This run uses the IHP SG13G2 PDK with a modified .lib file. The gates' delay, capacitance and power values were changed, so the results differ from those of the original IHP SG13G2. The other PDK files (.lef, .gds, wire RC) are unchanged.

<file path="config.mk">
export PLATFORM = ihp-sg13g2
export DESIGN_NAME = sdram_req_arbiter
export DESIGN_NICKNAME = d
export VERILOG_FILES = /design/src/rtl/sdram_req_arbiter.sv
export SDC_FILE = /design/constraint.sdc
export NUM_CORES = 1
export LEC_CHECK = 0
export CAP_MARGIN = 20
export CORE_UTILIZATION = 45
export DETAILED_ROUTE_END_ITERATION = 8
export DONT_BUFFER_PORTS = 1
export GPL_ROUTABILITY_DRIVEN = 0
export LIB_FILES = /design/modified/sg13g2_stdcell_typ_1p20V_25C.lib
export REMOVE_ABC_BUFFERS = 1
export SETUP_SLACK_MARGIN = 0.3
export SLEW_MARGIN = 20
export SYNTH_ARGS = -nofsm -noshare
export SYNTH_HDL_FRONTEND = slang
export SYNTH_SLANG_ARGS = --single-unit
</file>
<file path="constraint.sdc">
create_clock -name clk -period 1.06 [get_ports clk]
set_input_delay 0.212 -clock clk [delete_from_list [all_inputs] [get_ports clk]]
set_output_delay 0.212 -clock clk [all_outputs]
set_load 0.01 [all_outputs]
</file>
<file path="src/rtl/sdram_req_arbiter.sv">
// Command arbiter in front of the SDRAM controller: urgent channels win by index,
// the rest share round-robin; one command is tracked through its data phase.
module sdram_req_arbiter #(
    parameter int NCH = 4,
    parameter int AW = 23,
    parameter logic [NCH-1:0] URGENT = {{(NCH-1){1'b0}}, 1'b1},
    parameter int BEATS_SHORT = 16,
    parameter int BEATS_LONG = 128,
    parameter int TIMEOUT = 1023,
    localparam int CW = (NCH > 1) ? $clog2(NCH) : 1
) (
    input  logic              clk,
    input  logic              rst,
    input  logic [NCH-1:0]    req,
    input  logic [2*NCH-1:0]  req_cmd,
    input  logic [AW*NCH-1:0] req_addr,
    output logic [NCH-1:0]    gnt,
    output logic [1:0]        sys_CMD,
    output logic [AW-1:0]     sys_ADDR,
    input  logic [1:0]        sys_cmd_ack,
    input  logic              sys_rd_data_valid,
    input  logic              sys_wr_data_valid,
    output logic [NCH-1:0]    rd_valid,
    output logic [NCH-1:0]    wr_valid,
    output logic [CW-1:0]     owner,
    output logic              busy,
    output logic              err
);

    localparam int BW = $clog2(BEATS_LONG + 1);
    localparam int WW = $clog2(TIMEOUT + 1);
    localparam logic [NCH-1:0] ONE = {{(NCH-1){1'b0}}, 1'b1};

    typedef enum logic [1:0] {IDLE = 2'b00, ISSUE = 2'b01, DATA = 2'b10} state_t;

    state_t          state_q;
    logic [CW-1:0]   ch_q;
    logic [CW-1:0]   rr_q;
    logic [CW-1:0]   owner_q;
    logic [1:0]      cmd_q;
    logic [1:0]      sys_cmd_q;
    logic [AW-1:0]   sys_addr_q;
    logic [NCH-1:0]  gnt_q;
    logic [BW-1:0]   beats_q;
    logic [WW-1:0]   wd_q;
    logic            busy_q;
    logic            err_q;

    logic [NCH-1:0]  elig_s;
    logic [CW-1:0]   urg_sel_s;
    logic [CW-1:0]   rr_sel_s;
    logic [CW-1:0]   sel_s;
    logic            urg_any_s;
    logic            rr_any_s;
    logic            any_s;
    logic [1:0]      sel_cmd_s;
    logic [AW-1:0]   sel_addr_s;

    logic            is_rd_s;
    logic            in_data_s;
    logic            rd_hit_s;
    logic            wr_hit_s;
    logic            beat_s;
    logic            last_beat_s;
    logic            bad_strobe_s;
    logic            wd_exp_s;
    logic [NCH-1:0]  owner_oh_s;

    // Eligibility, lowest urgent index first, else first non-urgent after rr_q
    always_comb begin
        logic [CW-1:0] idx;
        elig_s     = {NCH{1'b0}};
        urg_sel_s  = {CW{1'b0}};
        urg_any_s  = 1'b0;
        rr_sel_s   = {CW{1'b0}};
        rr_any_s   = 1'b0;
        idx        = {CW{1'b0}};
        sel_cmd_s  = 2'b00;
        sel_addr_s = {AW{1'b0}};
        for (int i = 0; i < NCH; i++) begin
            elig_s[i] = req[i] & (req_cmd[2*i +: 2] != 2'b00);
        end
        for (int i = NCH - 1; i >= 0; i--) begin
            urg_sel_s = (elig_s[i] & URGENT[i]) ? CW'(i) : urg_sel_s;
            urg_any_s = urg_any_s | (elig_s[i] & URGENT[i]);
        end
        // Descending walk so the closest channel after rr_q is the last to overwrite
        for (int k = NCH; k >= 1; k--) begin
            idx      = CW'((int'(rr_q) + k) % NCH);
            rr_sel_s = (elig_s[idx] & ~URGENT[idx]) ? idx : rr_sel_s;
            rr_any_s = rr_any_s | (elig_s[idx] & ~URGENT[idx]);
        end
        any_s = urg_any_s | rr_any_s;
        sel_s = urg_any_s ? urg_sel_s : rr_sel_s;
        for (int i = 0; i < NCH; i++) begin
            sel_cmd_s  = (sel_s == CW'(i)) ? req_cmd[2*i +: 2]    : sel_cmd_s;
            sel_addr_s = (sel_s == CW'(i)) ? req_addr[AW*i +: AW] : sel_addr_s;
        end
    end

    // Data-phase strobe routing and error/watchdog qualifiers
    always_comb begin
        is_rd_s      = cmd_q[1];
        in_data_s    = (state_q == DATA);
        rd_hit_s     = in_data_s & is_rd_s & sys_rd_data_valid;
        wr_hit_s     = in_data_s & ~is_rd_s & sys_wr_data_valid;
        beat_s       = rd_hit_s | wr_hit_s;
        last_beat_s  = beat_s & (beats_q == BW'(1));
        bad_strobe_s = in_data_s ? (is_rd_s ? sys_wr_data_valid : sys_rd_data_valid)
                                 : (sys_rd_data_valid | sys_wr_data_valid);
        wd_exp_s     = (wd_q == WW'(TIMEOUT - 1));
        owner_oh_s   = ONE << owner_q;
        rd_valid     = rd_hit_s ? owner_oh_s : {NCH{1'b0}};
        wr_valid     = wr_hit_s ? owner_oh_s : {NCH{1'b0}};
    end

    // Arbitration FSM with registered controller-side outputs
    always_ff @(posedge clk or posedge rst) begin
        if (rst) begin
            state_q    <= IDLE;
            ch_q       <= {CW{1'b0}};
            rr_q       <= CW'(NCH - 1);
            owner_q    <= {CW{1'b0}};
            cmd_q      <= 2'b00;
            sys_cmd_q  <= 2'b00;
            sys_addr_q <= {AW{1'b0}};
            gnt_q      <= {NCH{1'b0}};
            beats_q    <= {BW{1'b0}};
            wd_q       <= {WW{1'b0}};
            busy_q     <= 1'b0;
            err_q      <= 1'b0;
        end else begin
            gnt_q <= {NCH{1'b0}};
            err_q <= err_q | bad_strobe_s;
            case (state_q)
                IDLE: begin
                    wd_q <= {WW{1'b0}};
                    if (any_s) begin
                        state_q    <= ISSUE;
                        ch_q       <= sel_s;
                        cmd_q      <= sel_cmd_s;
                        sys_cmd_q  <= sel_cmd_s;
                        sys_addr_q <= sel_addr_s;
                        busy_q     <= 1'b1;
                    end else begin
                        sys_cmd_q <= 2'b00;
                        busy_q    <= 1'b0;
                    end
                end
                ISSUE: begin
                    if (sys_cmd_ack != 2'b00) begin
                        state_q   <= DATA;
                        gnt_q     <= ONE << ch_q;
                        owner_q   <= ch_q;
                        beats_q   <= (cmd_q == 2'b10) ? BW'(BEATS_SHORT) : BW'(BEATS_LONG);
                        rr_q      <= URGENT[ch_q] ? rr_q : ch_q;
                        sys_cmd_q <= 2'b00;
                        wd_q      <= {WW{1'b0}};
                    end else if (wd_exp_s) begin
                        state_q   <= IDLE;
                        err_q     <= 1'b1;
                        sys_cmd_q <= 2'b00;
                        busy_q    <= 1'b0;
                        wd_q      <= {WW{1'b0}};
                    end else begin
                        wd_q <= wd_q + WW'(1);
                    end
                end
                DATA: begin
                    if (last_beat_s) begin
                        state_q <= IDLE;
                        beats_q <= beats_q - BW'(1);
                        busy_q  <= 1'b0;
                        wd_q    <= {WW{1'b0}};
                    end else if (wd_exp_s) begin
                        state_q <= IDLE;
                        err_q   <= 1'b1;
                        busy_q  <= 1'b0;
                        wd_q    <= {WW{1'b0}};
                    end else begin
                        wd_q    <= wd_q + WW'(1);
                        beats_q <= beat_s ? (beats_q - BW'(1)) : beats_q;
                    end
                end
                default: begin
                    state_q   <= IDLE;
                    sys_cmd_q <= 2'b00;
                    busy_q    <= 1'b0;
                    wd_q      <= {WW{1'b0}};
                end
            endcase
        end
    end

    assign gnt      = gnt_q;
    assign sys_CMD  = sys_cmd_q;
    assign sys_ADDR = sys_addr_q;
    assign owner    = owner_q;
    assign busy     = busy_q;
    assign err      = err_q;

endmodule

</file>
<file path="ihp-sg13g2_excerpts/config.mk">
# From ihp-sg13g2/config.mk (excerpt)
# A value set with ?= is a default, which the design's own settings replace.
export DONT_USE_CELLS += \
sg13g2_lgcp_1 \
sg13g2_sighold \
sg13g2_slgcp_1 \
sg13g2_dfrbp_2
export CORE_MARGIN ?= 17.5
export PLACE_DENSITY ?= 0.65
export MIN_ROUTING_LAYER    ?= Metal2
export MAX_ROUTING_LAYER    ?= Metal5
</file>
<file path="ihp-sg13g2_excerpts/tech.lef">
# From ihp-sg13g2/lef/sg13g2_tech.lef (excerpt)
LAYER Metal1
  TYPE ROUTING ;
  DIRECTION HORIZONTAL ;
  PITCH 0.42 ;
  WIDTH 0.16 ;
END Metal1
LAYER Metal2
  TYPE ROUTING ;
  DIRECTION VERTICAL ;
  PITCH 0.48 ;
  WIDTH 0.20 ;
END Metal2
LAYER Metal3
  TYPE ROUTING ;
  DIRECTION HORIZONTAL ;
  PITCH 0.42 ;
  WIDTH 0.20 ;
END Metal3
LAYER Metal4
  TYPE ROUTING ;
  DIRECTION VERTICAL ;
  PITCH 0.48 ;
  WIDTH 0.20 ;
END Metal4
LAYER Metal5
  TYPE ROUTING ;
  DIRECTION HORIZONTAL ;
  PITCH 0.42 ;
  WIDTH 0.20 ;
END Metal5
# From ihp-sg13g2/lef/sg13g2_stdcell.lef (excerpt)
SITE CoreSite
  CLASS CORE ;
  SIZE 0.48 BY 3.78 ;
END CoreSite
</file>
<file path="ihp-sg13g2_excerpts/setRC.tcl">
# From ihp-sg13g2/setRC.tcl (excerpt)
# Resistance in kohm and capacitance in pF, per um of wire. Final timing uses extracted values instead.
set_layer_rc -layer Metal2 -resistance 2.53519E-03 -capacitance 1.69121E-04
set_layer_rc -layer Metal3 -resistance 1.54329E-03 -capacitance 1.82832E-04
set_layer_rc -layer Metal4 -resistance 6.31424E-04 -capacitance 1.66454E-04
set_layer_rc -layer Metal5 -resistance 6.84051E-04 -capacitance 8.57431E-05
set_wire_rc -signal -resistance 2.07259E-03 -capacitance 1.73072E-04
set_wire_rc -clock -resistance 2.48603E-03 -capacitance 1.44812E-04
</file>
<file path="ihp-sg13g2_excerpts/modified/cells.lib">
/* modified .lib (not the original values) */
/* An excerpt, not the whole library; the values are the modified ones that the flow read. It holds,
   for a selection of cell families, the type with the most instances after synthesis of run 1. Some
   cells of the worst setup path after synthesis of run 1 are included. Delay tables are given for
   some arcs of that path, cut to the rows and columns near its slews and loads. Where several
   tables fit an arc's edges, the slowest sets its delay; tables that set no delay on this path are
   left out. Further tables are examples, with their first few index points only. Other cells,
   attributes and tables are omitted. */
/* /design/modified/sg13g2_stdcell_typ_1p20V_25C.lib (modified) */
library (sg13g2_stdcell_typ_1p20V_25C) {
  delay_model : table_lookup;
  capacitive_load_unit (1,pf);
  leakage_power_unit : "1pW";
  time_unit : "1ns";
  voltage_unit : "1V";
  nom_voltage : 1.2;
  power_lut_template (POWER_7x7ds1) {
    variable_1 : input_transition_time;
    variable_2 : total_output_net_capacitance;
  }
  lu_table_template (TIMING_DELAY_7x7ds1) {
    variable_1 : input_net_transition;
    variable_2 : total_output_net_capacitance;
  }
  power_lut_template (passive_POWER_7x1ds1) {
    variable_1 : input_transition_time;
  }
  cell (sg13g2_a21o_1) {
    area : 12.7008;
    pin (X) {
      direction : "output";
      function : "((A1*A2)+B1)";
      timing () {
        related_pin : "A2";
        timing_sense : positive_unate;
        timing_type : combinational;
        when : "!B1";
        cell_rise (TIMING_DELAY_7x7ds1) {
          index_1 ("0.0186, 0.0966, 0.174");
          index_2 ("0.001, 0.0234");
          values ( \
            "0.0643651, 0.118011", \
            "0.0896124, 0.143581", \
            "0.10805, 0.162851" \
          );
        }
      }
    }
    pin (A1) {
      direction : "input";
      capacitance : 0.00263605;
      rise_capacitance : 0.00262868;
      fall_capacitance : 0.00264343;
    }
    pin (A2) {
      direction : "input";
      capacitance : 0.00272312;
      rise_capacitance : 0.00276585;
      fall_capacitance : 0.00268038;
    }
    pin (B1) {
      direction : "input";
      capacitance : 0.00255268;
      rise_capacitance : 0.00261508;
      fall_capacitance : 0.00249029;
    }
  }
  cell (sg13g2_a22oi_1) {
    area : 10.8486;
    cell_leakage_power : 131.922;
    pin (Y) {
      direction : "output";
      function : "!((A1*A2)+(B1*B2))";
      internal_power () {
        related_pin : "B2";
        rise_power (POWER_7x7ds1) {
          index_1 ("0.0186, 0.0966, 0.174");
          index_2 ("0.001, 0.0234");
          values ( \
            "0.00439447, 0.00480943", \
            "0.00394477, 0.00442544", \
            "0.00403377, 0.00439248" \
          );
        }
      }
    }
    pin (A1) {
      direction : "input";
      capacitance : 0.0030105;
      rise_capacitance : 0.00298815;
      fall_capacitance : 0.00303285;
    }
    pin (A2) {
      direction : "input";
      capacitance : 0.00300282;
      rise_capacitance : 0.00305265;
      fall_capacitance : 0.002953;
    }
    pin (B1) {
      direction : "input";
      capacitance : 0.00294673;
      rise_capacitance : 0.0030798;
      fall_capacitance : 0.00281368;
    }
    pin (B2) {
      direction : "input";
      capacitance : 0.00292493;
      rise_capacitance : 0.00298643;
      fall_capacitance : 0.00286344;
    }
  }
  cell (sg13g2_and2_1) {
    area : 9.072;
    cell_leakage_power : 74.3094;
    pin (X) {
      direction : "output";
      function : "(A*B)";
      timing () {
        related_pin : "A";
        timing_sense : positive_unate;
        timing_type : combinational;
        cell_rise (TIMING_DELAY_7x7ds1) {
          index_1 ("0.0186, 0.0966, 0.174");
          index_2 ("0.001, 0.0234, 0.039");
          values ( \
            "0.0676235, 0.137784, 0.182361", \
            "0.100457, 0.17161, 0.216109", \
            "0.122003, 0.193999, 0.238729" \
          );
        }
      }
    }
    pin (A) {
      direction : "input";
      capacitance : 0.00233916;
      rise_capacitance : 0.00234082;
      fall_capacitance : 0.00233748;
    }
    pin (B) {
      direction : "input";
      capacitance : 0.00233323;
      rise_capacitance : 0.00238234;
      fall_capacitance : 0.00228412;
    }
  }
  cell (sg13g2_buf_1) {
    area : 7.2576;
    cell_leakage_power : 86.0473;
    pin (X) {
      direction : "output";
      function : "A";
    }
    pin (A) {
      direction : "input";
      capacitance : 0.00208232;
      rise_capacitance : 0.00210931;
      fall_capacitance : 0.00205533;
    }
  }
  cell (sg13g2_buf_16) {
    area : 45.36;
    pin (X) {
      direction : "output";
      function : "A";
      timing () {
        related_pin : "A";
        timing_sense : positive_unate;
        timing_type : combinational;
        cell_rise (TIMING_DELAY_7x7ds1) {
          index_1 ("0.0186, 0.0966, 0.174");
          index_2 ("0.001, 0.3744");
          values ( \
            "0.0486936, 0.11305", \
            "0.0814407, 0.146835", \
            "0.102683, 0.169831" \
          );
        }
      }
    }
    pin (A) {
      direction : "input";
      capacitance : 0.0156859;
      rise_capacitance : 0.0159489;
      fall_capacitance : 0.0154229;
    }
  }
  cell (sg13g2_buf_4) {
    area : 14.5152;
    pin (X) {
      direction : "output";
      function : "A";
      timing () {
        related_pin : "A";
        timing_sense : positive_unate;
        timing_type : combinational;
        cell_rise (TIMING_DELAY_7x7ds1) {
          index_1 ("0.0186, 0.0966, 0.174");
          index_2 ("0.001, 0.0936, 0.156");
          values ( \
            "0.0616505, 0.127431, 0.16573", \
            "0.0979289, 0.164738, 0.202838", \
            "0.1236, 0.192561, 0.230513" \
          );
        }
      }
    }
    pin (A) {
      direction : "input";
      capacitance : 0.00340598;
      rise_capacitance : 0.00355046;
      fall_capacitance : 0.0032615;
    }
  }
  cell (sg13g2_dfrbpq_1) {
    area : 48.9888;
    cell_leakage_power : 525.831;
    pin (Q) {
      direction : "output";
      function : "IQ";
      timing () {
        related_pin : "CLK";
        timing_sense : non_unate;
        timing_type : rising_edge;
        cell_rise (TIMING_DELAY_7x7ds1) {
          index_1 ("0.0186, 0.0966");
          index_2 ("0.001, 0.0234, 0.039");
          values ( \
            "0.131302, 0.186107, 0.222492", \
            "0.162862, 0.21815, 0.254633" \
          );
        }
      }
    }
    pin (CLK) {
      direction : "input";
      capacitance : 0.00243732;
      rise_capacitance : 0.00261303;
      fall_capacitance : 0.00223232;
      internal_power () {
        rise_power (passive_POWER_7x1ds1) {
          index_1 ("0.0186, 0.0966, 0.174");
          values ( \
            "0.0154655, 0.0149247, 0.0149617" \
          );
        }
      }
    }
    pin (D) {
      direction : "input";
      capacitance : 0.00124927;
      rise_capacitance : 0.00124039;
      fall_capacitance : 0.00125815;
    }
    pin (RESET_B) {
      direction : "input";
      capacitance : 0.00447626;
      rise_capacitance : 0.004485;
      fall_capacitance : 0.00446897;
    }
    ff (IQ,IQN) {
      clear : "RESET_B'";
      clocked_on : "CLK";
      next_state : "D";
    }
  }
  cell (sg13g2_inv_1) {
    area : 5.4432;
    cell_leakage_power : 61.7431;
    pin (Y) {
      direction : "output";
      function : "!(A)";
      timing () {
        related_pin : "A";
        timing_sense : negative_unate;
        timing_type : combinational;
        cell_rise (TIMING_DELAY_7x7ds1) {
          index_1 ("0.0186, 0.0966, 0.174");
          index_2 ("0.001, 0.0234, 0.039");
          values ( \
            "0.0121332, 0.0500892, 0.0756008", \
            "0.0235017, 0.0751536, 0.101682", \
            "0.029181, 0.0950077, 0.12463" \
          );
        }
      }
    }
    pin (A) {
      direction : "input";
      capacitance : 0.00283878;
      rise_capacitance : 0.00289001;
      fall_capacitance : 0.00278755;
    }
  }
  cell (sg13g2_mux2_1) {
    area : 18.144;
    cell_leakage_power : 142.877;
    pin (X) {
      direction : "output";
      function : "(!S*A0)+(S*A1)";
      timing () {
        related_pin : "A0";
        timing_sense : positive_unate;
        timing_type : combinational;
        cell_rise (TIMING_DELAY_7x7ds1) {
          index_1 ("0.0186, 0.0966, 0.174");
          index_2 ("0.001, 0.0234, 0.039");
          values ( \
            "0.0606548, 0.114873, 0.148953", \
            "0.08792, 0.142394, 0.176548", \
            "0.106474, 0.161633, 0.195897" \
          );
        }
      }
    }
    pin (A0) {
      direction : "input";
      capacitance : 0.00239127;
      rise_capacitance : 0.00242779;
      fall_capacitance : 0.00235475;
    }
    pin (A1) {
      direction : "input";
      capacitance : 0.00248076;
      rise_capacitance : 0.00251713;
      fall_capacitance : 0.0024444;
    }
    pin (S) {
      direction : "input";
      capacitance : 0.00434327;
      rise_capacitance : 0.00438307;
      fall_capacitance : 0.00430347;
    }
  }
  cell (sg13g2_nand2_1) {
    area : 7.2576;
    cell_leakage_power : 65.8089;
    pin (Y) {
      direction : "output";
      function : "!(A*B)";
    }
    pin (A) {
      direction : "input";
      capacitance : 0.00346312;
      rise_capacitance : 0.00351317;
      fall_capacitance : 0.00341306;
    }
    pin (B) {
      direction : "input";
      capacitance : 0.00357374;
      rise_capacitance : 0.00371524;
      fall_capacitance : 0.00343224;
    }
  }
  cell (sg13g2_nand3_1) {
    area : 9.072;
    pin (Y) {
      direction : "output";
      function : "!(A*B*C)";
      timing () {
        related_pin : "C";
        timing_sense : negative_unate;
        timing_type : combinational;
        cell_fall (TIMING_DELAY_7x7ds1) {
          index_1 ("0.0186, 0.0966, 0.174");
          index_2 ("0.001, 0.0234, 0.039");
          values ( \
            "0.0542935, 0.182887, 0.271171", \
            "0.0787483, 0.212575, 0.301331", \
            "0.0948945, 0.237674, 0.3276" \
          );
        }
      }
    }
    pin (A) {
      direction : "input";
      capacitance : 0.00345572;
      rise_capacitance : 0.00349889;
      fall_capacitance : 0.00341256;
    }
    pin (B) {
      direction : "input";
      capacitance : 0.00361139;
      rise_capacitance : 0.00373789;
      fall_capacitance : 0.00348488;
    }
    pin (C) {
      direction : "input";
      capacitance : 0.003575;
      rise_capacitance : 0.0037203;
      fall_capacitance : 0.00342971;
    }
  }
  cell (sg13g2_nor2_1) {
    area : 7.2576;
    cell_leakage_power : 41.4618;
    pin (Y) {
      direction : "output";
      function : "!(A+B)";
      timing () {
        related_pin : "A";
        timing_sense : negative_unate;
        timing_type : combinational;
        cell_rise (TIMING_DELAY_7x7ds1) {
          index_1 ("0.0186, 0.0966, 0.174");
          index_2 ("0.001, 0.0234");
          values ( \
            "0.0260077, 0.107209", \
            "0.0406786, 0.126505", \
            "0.0486502, 0.143342" \
          );
        }
      }
    }
    pin (A) {
      direction : "input";
      capacitance : 0.00304068;
      rise_capacitance : 0.00301218;
      fall_capacitance : 0.00306918;
    }
    pin (B) {
      direction : "input";
      capacitance : 0.00291906;
      rise_capacitance : 0.00299277;
      fall_capacitance : 0.00284534;
    }
  }
  cell (sg13g2_o21ai_1) {
    area : 9.072;
    cell_leakage_power : 87.3816;
    pin (Y) {
      direction : "output";
      function : "!((A1+A2)*B1)";
      timing () {
        related_pin : "A1";
        timing_sense : negative_unate;
        timing_type : combinational;
        cell_rise (TIMING_DELAY_7x7ds1) {
          index_1 ("0.0186, 0.0966, 0.174");
          index_2 ("0.001, 0.0234, 0.039");
          values ( \
            "0.0581521, 0.194555, 0.287956", \
            "0.082953, 0.222748, 0.316395", \
            "0.0990791, 0.246876, 0.340865" \
          );
        }
      }
      timing () {
        related_pin : "A2";
        timing_sense : negative_unate;
        timing_type : combinational;
        cell_rise (TIMING_DELAY_7x7ds1) {
          index_1 ("0.0186, 0.0966, 0.174");
          index_2 ("0.001, 0.0234");
          values ( \
            "0.0508809, 0.188237", \
            "0.0764707, 0.219233", \
            "0.0944315, 0.249512" \
          );
        }
      }
      internal_power () {
        related_pin : "B1";
        rise_power (POWER_7x7ds1) {
          index_1 ("0.0186, 0.0966");
          index_2 ("0.001, 0.0234");
          values ( \
            "0.00224398, 0.00292447", \
            "0.00204077, 0.00261173" \
          );
        }
      }
    }
    pin (A1) {
      direction : "input";
      capacitance : 0.00289953;
      rise_capacitance : 0.00297919;
      fall_capacitance : 0.00281987;
    }
    pin (A2) {
      direction : "input";
      capacitance : 0.00287292;
      rise_capacitance : 0.00303368;
      fall_capacitance : 0.00271215;
    }
    pin (B1) {
      direction : "input";
      capacitance : 0.00276028;
      rise_capacitance : 0.00283767;
      fall_capacitance : 0.00268289;
    }
  }
  cell (sg13g2_or2_1) {
    area : 9.072;
    cell_leakage_power : 81.5754;
    pin (X) {
      direction : "output";
      function : "(A+B)";
      timing () {
        related_pin : "A";
        timing_sense : positive_unate;
        timing_type : combinational;
        cell_rise (TIMING_DELAY_7x7ds1) {
          index_1 ("0.0186, 0.0966");
          index_2 ("0.001, 0.0234, 0.039");
          values ( \
            "0.0360747, 0.0782982, 0.106095", \
            "0.0598595, 0.102418, 0.130249" \
          );
        }
      }
    }
    pin (A) {
      direction : "input";
      capacitance : 0.0025675;
      rise_capacitance : 0.00255767;
      fall_capacitance : 0.00257732;
    }
    pin (B) {
      direction : "input";
      capacitance : 0.002389;
      rise_capacitance : 0.00244292;
      fall_capacitance : 0.00233508;
    }
  }
  cell (sg13g2_xnor2_1) {
    area : 14.5152;
    cell_leakage_power : 175.29;
    pin (Y) {
      direction : "output";
      function : "!(A^B)";
      timing () {
        related_pin : "A";
        timing_sense : non_unate;
        timing_type : combinational;
        cell_rise (TIMING_DELAY_7x7ds1) {
          index_1 ("0.0186, 0.0966, 0.174");
          index_2 ("0.001, 0.0234");
          values ( \
            "0.0592917, 0.203192", \
            "0.0893122, 0.238255", \
            "0.107961, 0.26854" \
          );
        }
      }
    }
    pin (A) {
      direction : "input";
      capacitance : 0.00590288;
      rise_capacitance : 0.00593773;
      fall_capacitance : 0.00586803;
    }
    pin (B) {
      direction : "input";
      capacitance : 0.00534273;
      rise_capacitance : 0.00536509;
      fall_capacitance : 0.00532036;
    }
  }
}
</file>
# results with the modified .lib
# == Word-level counts from Yosys, hierarchy flattened ==
# Cells that the tools add are included.
# word_totals
word_cells,144
out_inout_bits,41
latchBits,0
reg_bits,59
ram_bits,0
n_memories,0
mem_bits_ro,0
in_bits,110
# classes
bitwise,27
mux,65
div,0
add_sub_neg,6
shifts,2
n_mul,0
reduce_logical,13
n_eq_ne,14
n_lt_le_gt_ge,5
# ops
operator,n
2-to-1 mux 23 bit,4
2-to-1 mux 8 bit,5
2-to-1 mux 2 bit,16
2-to-1 mux 10 bit,3
case mux 10 bit (2 select lines),1
binary-select mux 1 bit (select 2 bit),9
2-to-1 mux 1 bit,18
2-to-1 mux 4 bit,4
case mux 8 bit (2 select lines),1
"less-than comparator 2 x 3 -> 1 bit, second input constant",5
bitwise AND 1 bit,13
case mux 2 bit (3 select lines),2
nonzero test 2 bit,6
"adder 10 x 1 -> 10 bit, second input constant",1
"equality test 10 bit, second input constant",1
"equality test 2 bit, second input constant",4
"equality test 8 x 1 -> 1 bit, second input constant",1
"left shift 1 x 2 -> 4 bit, first input constant",2
"subtractor 8 x 1 -> 8 bit, second input constant",1
inverter 1 bit,7
OR 1 bit,7
"!= test 2 bit, second input constant",3
"!= test 3 bit, second input constant",2
AND reduction 2 bit,3
other kinds (9),13

# == Longest topological paths before layout ==
# Gate-level depths: netlist of run 1.
# logic_depth
word_depth,17
mapped_depth,8
ltp_nobuf,5

# == Worst setup path before layout of run 1 ==
# Ideal clock, no wire load.
# synth_path
kind,input-to-reg
startpoint,in req_cmd[6]
endpoint,reg ch_q[0]
setup_time_ns,0.096
cell_stages,8
setup_slack_ns,0.091
t_arrival_ns,0.872
n_path_buf,4
cell_sequence,o21ai_1 > buf_4 > nand3_1 > o21ai_1 > buf_4 > buf_16 > buf_16 > a21o_1
# synth_between
elab_chain_cells,10
# synth_rtl
element,line_no,text
from (decl),15,"input logic [2*NCH-1:0] req_cmd,"
nonzero test 2 bit (*),81,elig_s[i] = req[i] & (req_cmd[2*i +: 2] != 2'b00);
bitwise AND 1 bit (*),81,
binary-select mux 1 bit (select 2 bit),"90, 91",
2-to-1 mux 1 bit (implied by the code),"90, 91",
bitwise AND 1 bit,"90, 91",
2-to-1 mux 2 bit or OR 1 bit (tied branches) (3 in a row),"90, 91",
2-to-1 mux 2 bit or OR 1 bit (tied branches),"90, 93",
2-to-1 mux 2 bit or AND reduction 2 bit (tied branches),--,
to (signal assigned),121,ch_q <= {CW{1'b0}};
to (signal assigned),140,ch_q <= sel_s;
to (decl),37,logic [CW-1:0] ch_q;
# Mark *: on every way between the ends. The rest lies on a longest branch, timed or not. The select of a mux whose other input is x is not followed.
# A chain may end at the register's enable or synchronous reset.

# == Final worst setup path of run 1 ==
# layout_path
startpoint,reg state_q[1]
endpoint,out wr_valid[0]
# layout_between
elab_chain_cells,4
# layout_rtl
element,line_no,text
from (decl),36,state_t state_q;
from (signal assigned),120,state_q <= IDLE;
from (signal assigned),139,state_q <= ISSUE;
from (signal assigned),152,state_q <= DATA;
equality test 2 bit,104,in_data_s = (state_q == DATA);
bitwise AND 1 bit (2 in a row),106,wr_hit_s = in_data_s & ~is_rd_s & sys_wr_data_valid;
2-to-1 mux 4 bit,114,wr_valid = wr_hit_s ? owner_oh_s : {NCH{1'b0}};
to (decl),24,"output logic [NCH-1:0] wr_valid,"
# No other way between the ends.

# == Use of the excerpt's cells after synthesis of run 1 ==
# synth_cells_by_type
cell,n,area_um2
dfrbpq_1,59,2890.3
a22oi_1,52,564.1
inv_1,39,212.3
o21ai_1,34,308.4
nor2_1,28,203.2
nand2_1,18,130.6
and2_1,10,90.7
buf_1,9,65.3
nand3_1,6,54.4
buf_4,4,58.1
a21o_1,4,50.8
xnor2_1,3,43.5
buf_16,2,90.7
mux2_1,2,36.3
or2_1,2,18.1
types not in the excerpt (16),103,1230.2
all cells,375,6047.2

# == Slew, load and delay along the worst setup path after synthesis of run 1 ==
# Ideal clock, no wire load.
# synth_path_start
kind,input-to-reg
port_arrival_ns,0.2120
# synth_arcs
cell,arc,edge_in_out,input_transition_ns,fanout,load_cap_pF,arc_delay_ns
o21ai_1,A1 -> Y,fall -> rise,0.0000,1,0.0036,0.0677
buf_4,A -> X,rise -> rise,0.0613,8,0.0265,0.0998
nand3_1,C -> Y,rise -> fall,0.0390,3,0.0085,0.1044
o21ai_1,A2 -> Y,fall -> rise,0.0912,1,0.0036,0.0909
buf_4,A -> X,rise -> rise,0.0710,3,0.0320,0.1083
buf_16,A -> X,rise -> rise,0.0437,10,0.0520,0.0681
buf_16,A -> X,rise -> rise,0.0243,10,0.0300,0.0561
a21o_1,A2 -> X,rise -> rise,0.0189,1,0.0012,0.0650
# synth_capture
t_arrival_ns,0.8722
required_time_ns,0.9636
setup_slack_ns,0.0914

# results with the modified .lib
==> flow_results.org, run 1 <==
** Run status
- Outcome :: finished with violations
- The checks that failed: max-fanout violations.

** Layout
- Once layout is done, the placed cells without fillers occupy 0.00765 mm2.
- 0 antenna diodes ended up in the layout.
- Footprint of the multi-input gates :: 0.00281 mm2
- Number of nets in the finished design :: 598
- In the final layout, the share of cells above drive strength 1 is 0.265.
- Leaving out fill and tap cells, the most frequent cell in the layout is sg13g2_buf_1.
- Final-layout fill cell count :: 699
- Non-Filler Instances :: 491
- The top cell types in the final layout, fill and taps aside, are sg13g2_buf_1, sg13g2_a22oi_1, sg13g2_dfrbpq_1.
- Area growth syn-to-layout :: 26.5%
- Storage cell area :: 0.00292 mm2
- Utilization after layout :: 0.583

** Power and ir drop
- Of the total power, the share spent switching nets is 0.205.
- Of the total power, combinational logic draws 0.279.
- In this run the power spent charging and discharging nets is 2.53 mW.
- Cell area power density :: 1610 mW/mm2
- Summed over all cells, the static leakage comes to 251 nW.
- Of the total power, the clock network draws 0.195.
- The completed layout was analyzed and its total power is 12.3 mW.
- P_int :: 9.78 mW
- Share of power burned in registers :: 0.526
- VDD sags by at most 21.6 mV.

** Synth
- The share of the Yosys chip area taken by registers is 0.478.
- Cells after Synth :: 375
- The most used flip-flop cell after synthesis is sg13g2_dfrbpq_1.
- Register bit count reported by yosys :: 59
- After synthesis, the mean cell area works out to 16.1 um2.
- For this run, the number of Yosys warnings is 1.
- Number of distinct standard cells referenced by the synthesized netlist :: 31
- The mapped netlist covers 0.00605 mm2.

** Detailed routing
- Dividing the detail-routed via count by the number of cells gives 6.69.
- Count of routing violations after the opening detailed-route iteration :: 142
- DRC Markers :: 0
- Wire length after detailed routing :: 15,000 um
- Number of nets with antenna violations after routing :: 0
- Metal4 Wirelength :: 346 um
- After detailed routing, the average wire length per cell comes to 30.6 um.
- Metal3 WL :: 7480 um
- First-pass detailed-route iteration total :: 6
- Post-route Metal2 wirelength :: 7210 um
- The routed layout has 3,285 vias.

** Clock tree
- Library cell used as clock root buffer :: sg13g2_buf_4
- TritonCTS clock tree :: built
- Clock slew seen by the registers of the worst setup and hold paths :: 0.03 ns
- Sinks on Clock Net :: 59
- H-Tree Depth :: 4
- Hold-fix buffer count after cts :: 0
- Num CTS Buffers :: 17
- Clock insertion delay at the later pin of the skew report :: 0.27 ns
- The longest clock path from root to sink contains 2 buffers.

** Global routing
- The number of antenna violations at the first check in global routing is 0.
- Summed over all layers, the global routing overflow is 0.
- Metal2 track demand over resource :: 0.207
- Number of global-route vias before repair :: 3,291
- For this run, the total global-route usage over all layers was measured as 0.0892.
- The layer flagged by global routing as most heavily used is Metal2.
- In the global route stage, Metal4 resource usage came out at 0.
- Pin count of the biggest net entering global routing :: 17
- The first global-routing pass estimated 22,500 um of wire.
- Routing usage on Metal3 :: 0.155

** Floorplan
- The design received a total of 0 well taps at floorplan.
- During I/O placement, the number of pins put on the boundary was 151.
- Vertical extent of the die :: 151 um
- # rows :: 30
- Initial Util :: 0.461
- The floorplan step defined a die boundary enclosing 0.0228 mm2.
- Area of the core region :: 0.0131 mm2
- Die width :: 151 um

** STA
- Based on the critical path, the design can be clocked at up to 1.04 GHz.
- The clock arrives with 0.00297 ns of skew.
- Final total negative setup slack :: 0 ns
- Max transition margin :: 0.907
- The number of hold violations in the final report is 0.
- Unrepaired setup endpoints after global routing :: yes
- The number of max-fanout violations in the final report came to 1.
- Hold_ws :: 0.0458 ns
- The number of max-slew violations in the final report is 0.
- Of the available clock period, the critical path in the final layout requires 0.909.
- Finish-stage setup viols :: 0
- After layout, the worst setup slack is 0.0967 ns.
- Transition time of the tightest slew-check pin :: 0.234 ns
- Counting I/O delays and the setup requirement, the final critical path takes 0.963 ns.

** Critical path
- Register-to-Register Path Depth :: 9
- Peak fanout along the critical path :: 4
- STA puts the critical path data arrival time at 0.75 ns.
- Critical path startpoint category :: flop
- Type of element capturing the critical path :: output port
- The critical path is of the reg -> out type.
- Worst EP required :: 0.85 ns

** Place
- IO Port Bufs :: 0
- In this run the cell area measured after placement is 0.00635 mm2.
- Summed over all nets, the half-perimeter wirelength after detailed placement is 11,100 um.
- Counting tap cells, the placed design contains a total of 409 instances.
- Before CTS, the worst setup slack after placement is -0.00829 ns.

** Job
- Max-cap violations in this run came to 0.

** Worst hold path
- Worst min path class :: in -> reg
- The worst hold path passes through 2 cells.
## path summary, 6_finish.rpt
path | startpoint | to | slack [ns]
worst max register to register | wd_q[2]$_DFF_PP0_ | wd_q[9]$_DFF_PP0_ | 0.15
min in group asynchronous | rst | beats_q[6]$_DFFE_PP0P_ | 0.09
worst max-delay path | state_q[1]$_DFFE_PP0P_ | wr_valid[0] | 0.1
worst min register to register | ch_q[1]$_DFFE_PP0P_ | gnt[1]$_DFF_PP0_ | 0.24
worst min-delay path | req_addr[59] | sys_ADDR[13]$_DFFE_PP0P_ | 0.05
max in group asynchronous | rst | owner[0]$_DFFE_PP0P_ | 0.64
## registers in the layout, indices dropped and copies added, names as in the netlist
register and flops:
wd_q 10, gnt 4, busy 1, rr_q 2, state_q 2, err 1, cmd_q 2, sys_CMD 2
beats_q 8, sys_ADDR 23, owner 2, ch_q 2
## Yosys cell counts (5+ instances only)
cell	count	share of area
sg13g2_dfrbpq_1	59	0.48
sg13g2_o21ai_1	34	0.051
sg13g2_nand2_1	18	0.022
sg13g2_a22oi_1	52	0.093
sg13g2_nor2_1	28	0.034
sg13g2_nand2b_1	9	0.014
sg13g2_nor2b_1	8	0.012
sg13g2_nor3_1	17	0.026
sg13g2_nand4_1	5	0.0090
sg13g2_nand3b_1	5	0.011
sg13g2_and2_1	10	0.015
sg13g2_a221oi_1	25	0.060
sg13g2_inv_1	39	0.035
sg13g2_buf_1	9	0.011
sg13g2_a21oi_1	14	0.021
sg13g2_nand3_1	6	0.0090
## layer usage
| layer | part of all wire | up-vias |
|---|---|---|
| Metal5 | 0.00033 | - |
| Metal4 | 0.023 | 2 |
| Metal3 | 0.50 | 94 |
| Metal2 | 0.48 | 1535 |
| Metal1 | - | 1654 |
## final cells by class
type,instances,area share
Clock buffer,22,0.0571
Inverter,39,0.0277
Sequential cell,59,0.381
Timing Repair Buffer,116,0.167
Multi-Input combinational cell,255,0.367
## repair_timing
item,4_1_cts,5_1_grt
setup endpoints to repair,60,68
resized for setup,58,29
setup buffers,34,26
gates cloned,0,0
pin swaps,52,39
## power groups by stage
stage | Combinational, mW | Sequential (mW) | Clock [mW]
finish | 3.44 | 6.48 | 2.40
global route | 3.71 | 6.57 | 2.55
CTS | 3.12 | 6.48 | 2.44
detailed placement | 2.70 | 6.46 | 0
global placement | 2.64 | 6.46 | 0
floorplan | 1.77 | 6.27 | 0
## cells by family after synthesis
group	after synthesis	synth area share
AO/OA/AOI/OAI	130	0.236
AND/OR/NAND/NOR	117	0.175
buffers and inverters	61	0.0906
flip-flops	59	0.478
XOR/XNOR	6	0.0144
multiplexers	2	0.00600
## worst max-delay path, cell delays in order (launching register included)
cell,delay [ns]
sg13g2_dfrbpq_2,0.15
sg13g2_nor2b_2,0.07
sg13g2_nand3b_1,0.09
sg13g2_buf_2,0.10
sg13g2_nor3_2,0.07
Power figures use the tool's default switching activity.
==> run 2: changes to the inputs <==
--- a/config.mk
+++ b/config.mk
@@ -6,11 +6,13 @@
 export NUM_CORES = 1
 export LEC_CHECK = 0
 export CAP_MARGIN = 20
-export CORE_UTILIZATION = 45
+export CORE_ASPECT_RATIO = 1.5
+export CORE_UTILIZATION = 62
 export DETAILED_ROUTE_END_ITERATION = 8
 export DONT_BUFFER_PORTS = 1
 export GPL_ROUTABILITY_DRIVEN = 0
 export LIB_FILES = /design/modified/sg13g2_stdcell_typ_1p20V_25C.lib
+export PLACE_DENSITY = 0.81
 export REMOVE_ABC_BUFFERS = 1
 export SETUP_SLACK_MARGIN = 0.3
 export SLEW_MARGIN = 20
# results with the modified .lib
==> run 2 against run 1 <==
Compared with the run above:
- highest routed layer unchanged
- via count up 5.7%
- clock power about the same
- clock skew is essentially flat
- the flow still finishes with violations (max-fanout violations)
- register-to-register slack worse by 0.02 ns
- worst hold slack gained 0.0032 ns
- final cell count down 1.2%
==> flow_results.org, run 2 (synthesized netlist as in run 1, its figures left out) <==
** Run status
- The flow ran to the end, but the final reports show violations.
- Violations in the final reports :: max-fanout violations

** Floorplan
- Vertical extent of the die :: 156 um (+3.3%)
- The number of tapcells came to 0 (unchanged).
- The number of rows created at floorplan was 31 (+3.3%).
- Area of the core region :: 0.00939 mm2 (-28%)
- Area of the die :: 0.0180 mm2 (-21%)
- Boundary pin count :: 151 (unchanged)
- The chip width was 116 um (-23%).
- The initial standard-cell utilization of the core came to 0.644 (+0.183).

** Layout
- The total non-filler cell area in the finished layout came to 0.00759 mm2 (-0.78%).
- The end-of-flow core utilization is 0.808 (+0.225).
- The number of antenna diodes is 0 (unchanged).
- Fraction of final layout cells sized beyond drive strength 1 :: 0.258 (-0.00703)
- Relative to the synthesized area, the layout overhead comes to 25.5%.
- Number of nets in the finished design :: 592 (-1.0%)
- Highest-count cells in the layout ignoring fill and taps :: sg13g2_buf_1, sg13g2_a22oi_1, sg13g2_dfrbpq_1
- Non-Filler Instances :: 485 (-1.2%)
- Leading cell type in the layout, fill and taps excluded :: sg13g2_buf_1
- The flip-flop count of the largest register after layout was 23 (unchanged).

** Critical path
- The arrival time at the worst endpoint came to 0.77 ns (+0.02 ns).
- The worst setup path is captured at an output port.
- The worst-path maximum fanout was 4 (unchanged).
- Worst EP required :: 0.85 ns (about the same)
- Worst setup path category :: reg -> out
- Critical path startpoint category :: flop

** Clock tree
- Hold-fix buffer count after cts :: 0 (unchanged)
- Num CTS Buffers :: 17 (unchanged)
- Sinks on Clock Net :: 59 (unchanged)
- The buffer levels on the longest clock path is 2 (unchanged).
- TritonCTS built the clock tree.
- Library cell used as clock root buffer :: sg13g2_buf_4
- Clock slew seen by the registers of the worst setup and hold paths :: 0.02 ns (about the same)
- The total number of H-tree levels is 4 (unchanged).
- The clock insertion delay at the later pin of the skew report was 0.27 ns (about the same).

** Power and ir drop
- The post-layout total power came to 12.2 mW (-0.81%).
- VDD IR-drop max :: 12.3 mV (-43%)
- The power density over the cells came to 1610 mW/mm2 (about the same).
- The sequential power share is 0.529 (+0.003).
- The share of power burned in the clock network came to 0.195 (about the same).
- The switching power of the nets came to 2.56 mW (+1.1%).
- The leakage component of the power was 131 nW (-48%).
- The combinational cell fraction of total power was 0.276 (-0.003).
- P_int :: 9.66 mW (-1.3%)
- The proportion of total power due to net switching came to 0.209 (+0.00395).

** Detailed routing
- The violation count after the first detailed-route iteration was 257 (+81%).
- The Metal3 layer wire length in the routed design is 6560 um (-12%).
- The via count normalized by instance count is 7.16 (+7.0%).
- After detailed routing, no signal wire sits above Metal5.
- Metal4 Wirelength :: 1160 um (+240%)
- The remaining number of nets flagged by the antenna check after routing was 0 (unchanged).
- Total number of vias :: 3,472 (+5.7%)
- The final routed DRC violation total is 0 (unchanged).
- The post-route Metal2 wirelength was 7860 um (+8.9%).
- The count of TritonRoute iterations in the first routing pass is 4 (-2).
- Average wire per standard cell :: 32.1 um (+4.8%)
- The total wirelength of the detailed-routed design was 15,600 um (+3.5%).

** Global routing
- The final global-route overflow total is 0 (unchanged).
- The number of global-route vias before repair is 3,167 (-3.8%).
- Gr usage total :: 0.115 (+0.0260)
- The number of antenna violations at the first check in global routing was 0 (unchanged).
- First-pass GRT wire length :: 22,600 um (about the same)
- The maximum number of pins on one net before global-route repair came to 17 (unchanged).

** STA
- Final min period :: 0.986 ns (+0.0228 ns)
- The setup violation total in the final timing report came to 0 (unchanged).
- The pin slew with the least headroom to its limit was 0.189 ns (-0.0456 ns).
- The number of max-fanout violations in the final report was 1 (unchanged).
- Count of pins over their slew limit :: 0 (unchanged)
- Unrepaired setup endpoints after global routing :: yes
- Max transition margin :: 0.925 (+0.0182)
- The worst clock skew was 0.00342 ns (+0.000448 ns).
- Achievable clock frequency :: 1.01 GHz (-2.3%)
- Final critical-path share of the clock period :: 0.930 (+0.0215)
- The worst setup margin was 0.0739 ns (-0.0228 ns).
- Hold Vio Cnt, Final :: 0 (unchanged)

** Job
- Number of max-cap violations :: 0 (unchanged)

** Place
- Number of placed instances with taps included :: 409 (unchanged)
- IO Port Bufs :: 0 (unchanged)
- Instance area after placement :: 0.00630 mm2 (-0.80%)
- Post-Place Setup Slack :: -0.0113 ns (-0.00305 ns)
- Detailed placement HPWL :: 11,200 um (+0.53%)

** Worst hold path
- Worst min path class :: in -> reg
## run 2: metal layers
metal   GRT usage  vias up
Metal1          -     1639
Metal2      0.316     1639
Metal3      0.164      192
Metal4    0.00458        2
Metal5          0        -
## run 2: final cells by class
cell class | instances | area, um2
multi-input cells | 255 | 2810
repair buffers | 110 | 1220
inverters | 39 | 212
clock buffers | 22 | 437
fillers | 341 | 1800
flip-flops and latches | 59 | 2920
## run 2: final timing paths
check / from / to / slack [ns] / cells after the start
setup / recovery: state_q[1]$_DFFE_PP0P_ / rd_valid[0] / 0.07 / 4
hold / removal: req_addr[60] / sys_ADDR[14]$_DFFE_PP0P_ / 0.05 / 2
setup reg to reg: wd_q[4]$_DFF_PP0_ / beats_q[1]$_DFFE_PP0P_ / 0.13 / 6
hold reg to reg: ch_q[1]$_DFFE_PP0P_ / gnt[0]$_DFF_PP0_ / 0.22 / 1
max in group asynchronous: rst / rr_q[0]$_DFFE_PP1P_ / 0.60 / 3
min in group asynchronous: rst / wd_q[4]$_DFF_PP0_ / 0.12 / 1
## run 2: stage by stage
stage / TNS [ns] / hold WS (ns)
final: 0 / 0.0489
after global routing: 0 / 0.0259
after CTS: 0 / 0.0319
after detailed placement: -0.0336 / 0.223
after global placement: 0 / 0.220
after floorplan: -30.24 / 0.202
## run 2: power by group through the flow
stage / Clock, mW / Sequential, mW / Combinational, mW
after floorplan: 0 / 6.27 / 1.77
after global placement: 0 / 6.44 / 2.54
after detailed placement: 0 / 6.45 / 2.63
after CTS: 2.41 / 6.45 / 3.06
after global routing: 2.51 / 6.54 / 3.61
final: 2.38 / 6.46 / 3.37
## run 2: repair_timing
| item | in CTS | in global routing |
|---|---|---|
| setup buffers | 35 | 19 |
| pin swaps | 51 | 52 |
| resized for setup | 66 | 28 |
| endpoints found under the setup margin | 61 | 68 |
| cloned | 0 | 0 |
## run 2: critical path: stages, from the launching register on
cell and delay [ns]:
sg13g2_dfrbpq_2 0.15, sg13g2_nor2b_2 0.09, sg13g2_nand3_1 0.08, sg13g2_buf_2 0.10, sg13g2_nor3_2 0.08
==> run 3: changes to the inputs <==
--- a/config.mk
+++ b/config.mk
@@ -7,12 +7,12 @@
 export LEC_CHECK = 0
 export CAP_MARGIN = 20
 export CORE_ASPECT_RATIO = 1.5
-export CORE_UTILIZATION = 62
+export CORE_UTILIZATION = 56
 export DETAILED_ROUTE_END_ITERATION = 8
 export DONT_BUFFER_PORTS = 1
 export GPL_ROUTABILITY_DRIVEN = 0
 export LIB_FILES = /design/modified/sg13g2_stdcell_typ_1p20V_25C.lib
-export PLACE_DENSITY = 0.81
+export PLACE_DENSITY = 0.77
 export REMOVE_ABC_BUFFERS = 1
 export SETUP_SLACK_MARGIN = 0.3
 export SLEW_MARGIN = 20
==> constraint.sdc (replaced) <==
create_clock -name clk -period 0.83 [get_ports clk]
set_input_delay 0.166 -clock clk [delete_from_list [all_inputs] [get_ports clk]]
set_output_delay 0.166 -clock clk [all_outputs]
set_load 0.01 [all_outputs]
# results with the modified .lib
==> run 3 against run 2 <==
Compared with the run above:
- largest power group unchanged
- clock skew fell by 0.00070 ns
- critical path type is now reg -> reg
- critical path depth rose by 3
- power rose by 33%
- global-route usage fell by 0.15 points
- the run ends with max-fanout violations, negative setup slack unresolved
==> flow_results.org, run 3 (synthesized netlist as in run 1, its figures left out) <==
** Run status
- Outcome :: finished with violations
- Violations in the final reports :: max-fanout violations, negative setup slack

** Critical path
- The worst-path maximum fanout came to 8 (+4).
- Delay of the slowest cell on the worst path :: 0.17 ns (+0.02 ns)
- The data required time at the worst endpoint came to 0.99 ns (+0.14 ns).
- The arrival time at the worst endpoint came to 1.13 ns (+0.36 ns).
- Critical Path, Cell by Cell :: nand2b_2 > o21ai_1 > nor3_2 > buf_8 > buf_16 > a221oi_1 > a22oi_1
- On the critical path, the stage with the largest delay is an instance of sg13g2_dfrbpq_2.
- Critical path startpoint category :: flop
- Critical R2R Launch :: rr_q[1]$_DFFE_PP1P_
- Worst setup path category :: reg -> reg
- STA classifies the critical path endpoint as a flop.
- First element of the critical path :: rr_q[1]$_DFFE_PP1P_
- The number of cells on the worst reg-to-reg path is 7 (+1).

** Floorplan
- The number of rows created at floorplan came to 33 (+6.5%).
- Vertical extent of the die :: 162 um (+4.0%)
- The count of boundary I/O pins was 151 (unchanged).
- The chip width came to 120 um (+3.6%).
- Area of the die :: 0.0195 mm2 (+7.8%)
- The initial standard-cell utilization of the core is 0.574 (-0.0700).
- Tapcells inserted :: 0 (unchanged)
- Area of the core region :: 0.0105 mm2 (+12%)

** Layout
- The filler cell count in the final layout is 372 (+9.1%).
- The net count reported at finish was 641 (+8.3%).
- Max reg flops :: 23 (unchanged)
- From synthesis to final layout, the design area changed by 37.3%.
- Leading cell type in the layout, fill and taps excluded :: sg13g2_buf_1
- Utilization after layout :: 0.788 (-0.0203)
- Count of inserted antenna diode cells :: 0 (unchanged)
- Non-Filler Instances :: 534 (+10%)
- Highest-count cells in the layout ignoring fill and taps :: sg13g2_buf_1, sg13g2_a22oi_1, sg13g2_inv_1
- Fraction of final layout cells sized beyond drive strength 1 :: 0.294 (+0.0363)

** Detailed routing
- The violation count after the first detailed-route iteration came to 317 (+23%).
- The total wirelength of the detailed-routed design is 16,500 um (+5.8%).
- Number of nets with antenna violations after routing :: 0 (unchanged)
- First-pass detailed-route iteration total :: 4 (unchanged)
- The number of vias after detailed routing was 3,660 (+5.4%).
- The final routed DRC violation total was 0 (unchanged).
- Routed via count divided by cell count :: 6.85 (-4.3%)
- The average routed wire per standard cell is 30.9 um (-3.9%).

** Clock tree
- The clock insertion delay at the later pin of the skew report was 0.27 ns (about the same).
- TritonCTS built the clock tree.
- The TritonCTS sink count was 59 (unchanged).
- The clock-pin slew on the worst setup and hold paths came to 0.02 ns (about the same).
- The number of buffers inserted during clock tree synthesis came to 17 (unchanged).
- Library cell used as clock root buffer :: sg13g2_buf_4
- H-Tree Depth :: 4 (unchanged)
- The buffer levels on the longest clock path came to 2 (unchanged).

** STA
- Max-fanout violation count :: 1 (unchanged)
- Hold Vio Cnt, Final :: 0 (unchanged)
- In the finished design, the share of the clock period the worst path needs comes to 1.16.
- The worst clock skew is 0.00271 ns (-0.000703 ns).
- The pin slew with the least headroom to its limit came to 0.194 ns (+0.00542 ns).
- Setup repair after global routing could not meet its margin everywhere.
- The worst path in the final design needs a cycle of 0.966 ns, including I/O delays and setup.
- The setup violation total in the final timing report is 54 (+54).
- Count of pins over their slew limit :: 0 (unchanged)
- Max transition margin :: 0.923 (-0.00216)
- The worst setup margin came to -0.136 ns (-0.210 ns).
- Achievable clock frequency :: 1.04 GHz

** Power and ir drop
- The power density over the cells was 1960 mW/mm2 (+22%).
- The post-layout total power is 16.3 mW (+33%).
- VDD IR-drop max :: 13.9 mV (+12%)
- The leakage component of the power was 161 nW (+23%).

** Worst hold path
- The worst hold path begins at req_addr[79].
- The cell depth of the worst hold path is 2 (unchanged).
- The worst hold path belongs to the class in -> reg.

** Global routing
- The total global-route track usage is 0.114 (-0.00154).
- The maximum number of pins on one net before global-route repair was 17 (unchanged).
- Number of global-route vias before repair :: 3,507 (+11%)
- The final global-route overflow total is 0 (unchanged).
- First-pass GRT wire length :: 24,400 um (+8.0%)
- Number of antenna violations at the first check in global routing :: 0 (unchanged)

** Place
- IO Port Bufs :: 0 (unchanged)
- The total half-perimeter wirelength after legalization and detailed placement is 11,500 um (+2.6%).
- The instance count after placement with tap cells included was 460 (+12%).

** Job
- Number of max-cap violations :: 0 (unchanged)
-- run 3: changes by cell type in the layout (fill, tap and decap cells not counted), sizes merged --
cell and delta:
buf +26, dlygate4sd3 +23
-- run 3: cell type report --
type / instances / area, um2 / share of cell area
Sequential cell: 59 / 2960 / 0.356
Multi-Input combinational cell: 255 / 2790 / 0.336
Timing Repair Buffer: 159 / 1900 / 0.229
Clock buffer: 22 / 437 / 0.0527
Inverter: 39 / 212 / 0.0256
-- run 3: worst max-delay path: cells and delay by family (launching register included) --
family,cells,cell delay [ns]
AO/OA/AOI/OAI,3,0.36
AND/OR/NAND/NOR,2,0.19
flip-flops,1,0.17
buffers and inverters,2,0.14
-- run 3: final timing paths --
kind	slack, ns	endpoint
setup / recovery	-0.14	sys_ADDR[4]$_DFFE_PP0P_
hold / removal	0.02	sys_ADDR[10]$_DFFE_PP0P_
setup reg to reg	-0.14	sys_ADDR[4]$_DFFE_PP0P_
hold reg to reg	0.23	gnt[0]$_DFF_PP0_
max in group asynchronous	0.50	sys_ADDR[16]$_DFFE_PP0P_
min in group asynchronous	0.08	sys_ADDR[11]$_DFFE_PP0P_
-- run 3: power by group --
part	internal (mW)	switching, mW
Combinational	2.88	1.95
Sequential	7.70	0.703
Clock	2.30	0.762
-- run 3: layer usage --
layer	GRT usage	vias to the layer above	wire (um)
Metal2	0.292	1699	8230
Metal4	0.0113	0	1390
Metal3	0.166	222	6850
Metal5	0	-	0
Metal1	-	1739	-
-- run 3: through the flow --
stage          hold slack (ns)  worst slack (ns)  setup TNS, ns  cell area [um2]
3_5_place_dp             0.225            -0.132          -3.80             6800
3_3_place_gp             0.219            -0.102          -2.71             6800
2_1_floorplan            0.202             -1.22         -38.31             5710
6_report                0.0218            -0.136          -3.21             8300
4_1_cts                0.00154           -0.0965          -1.30             8120
5_1_grt                0.00154            -0.186          -6.27             8300
-- run 3: repair_timing --
item	CTS	global route
endpoints found under the hold margin	16	1
endpoints found under the setup margin	100	100
cloned	0	0
setup buffers	22	7
hold buffers	22	1
pin swaps	66	23
resized for setup	93	18
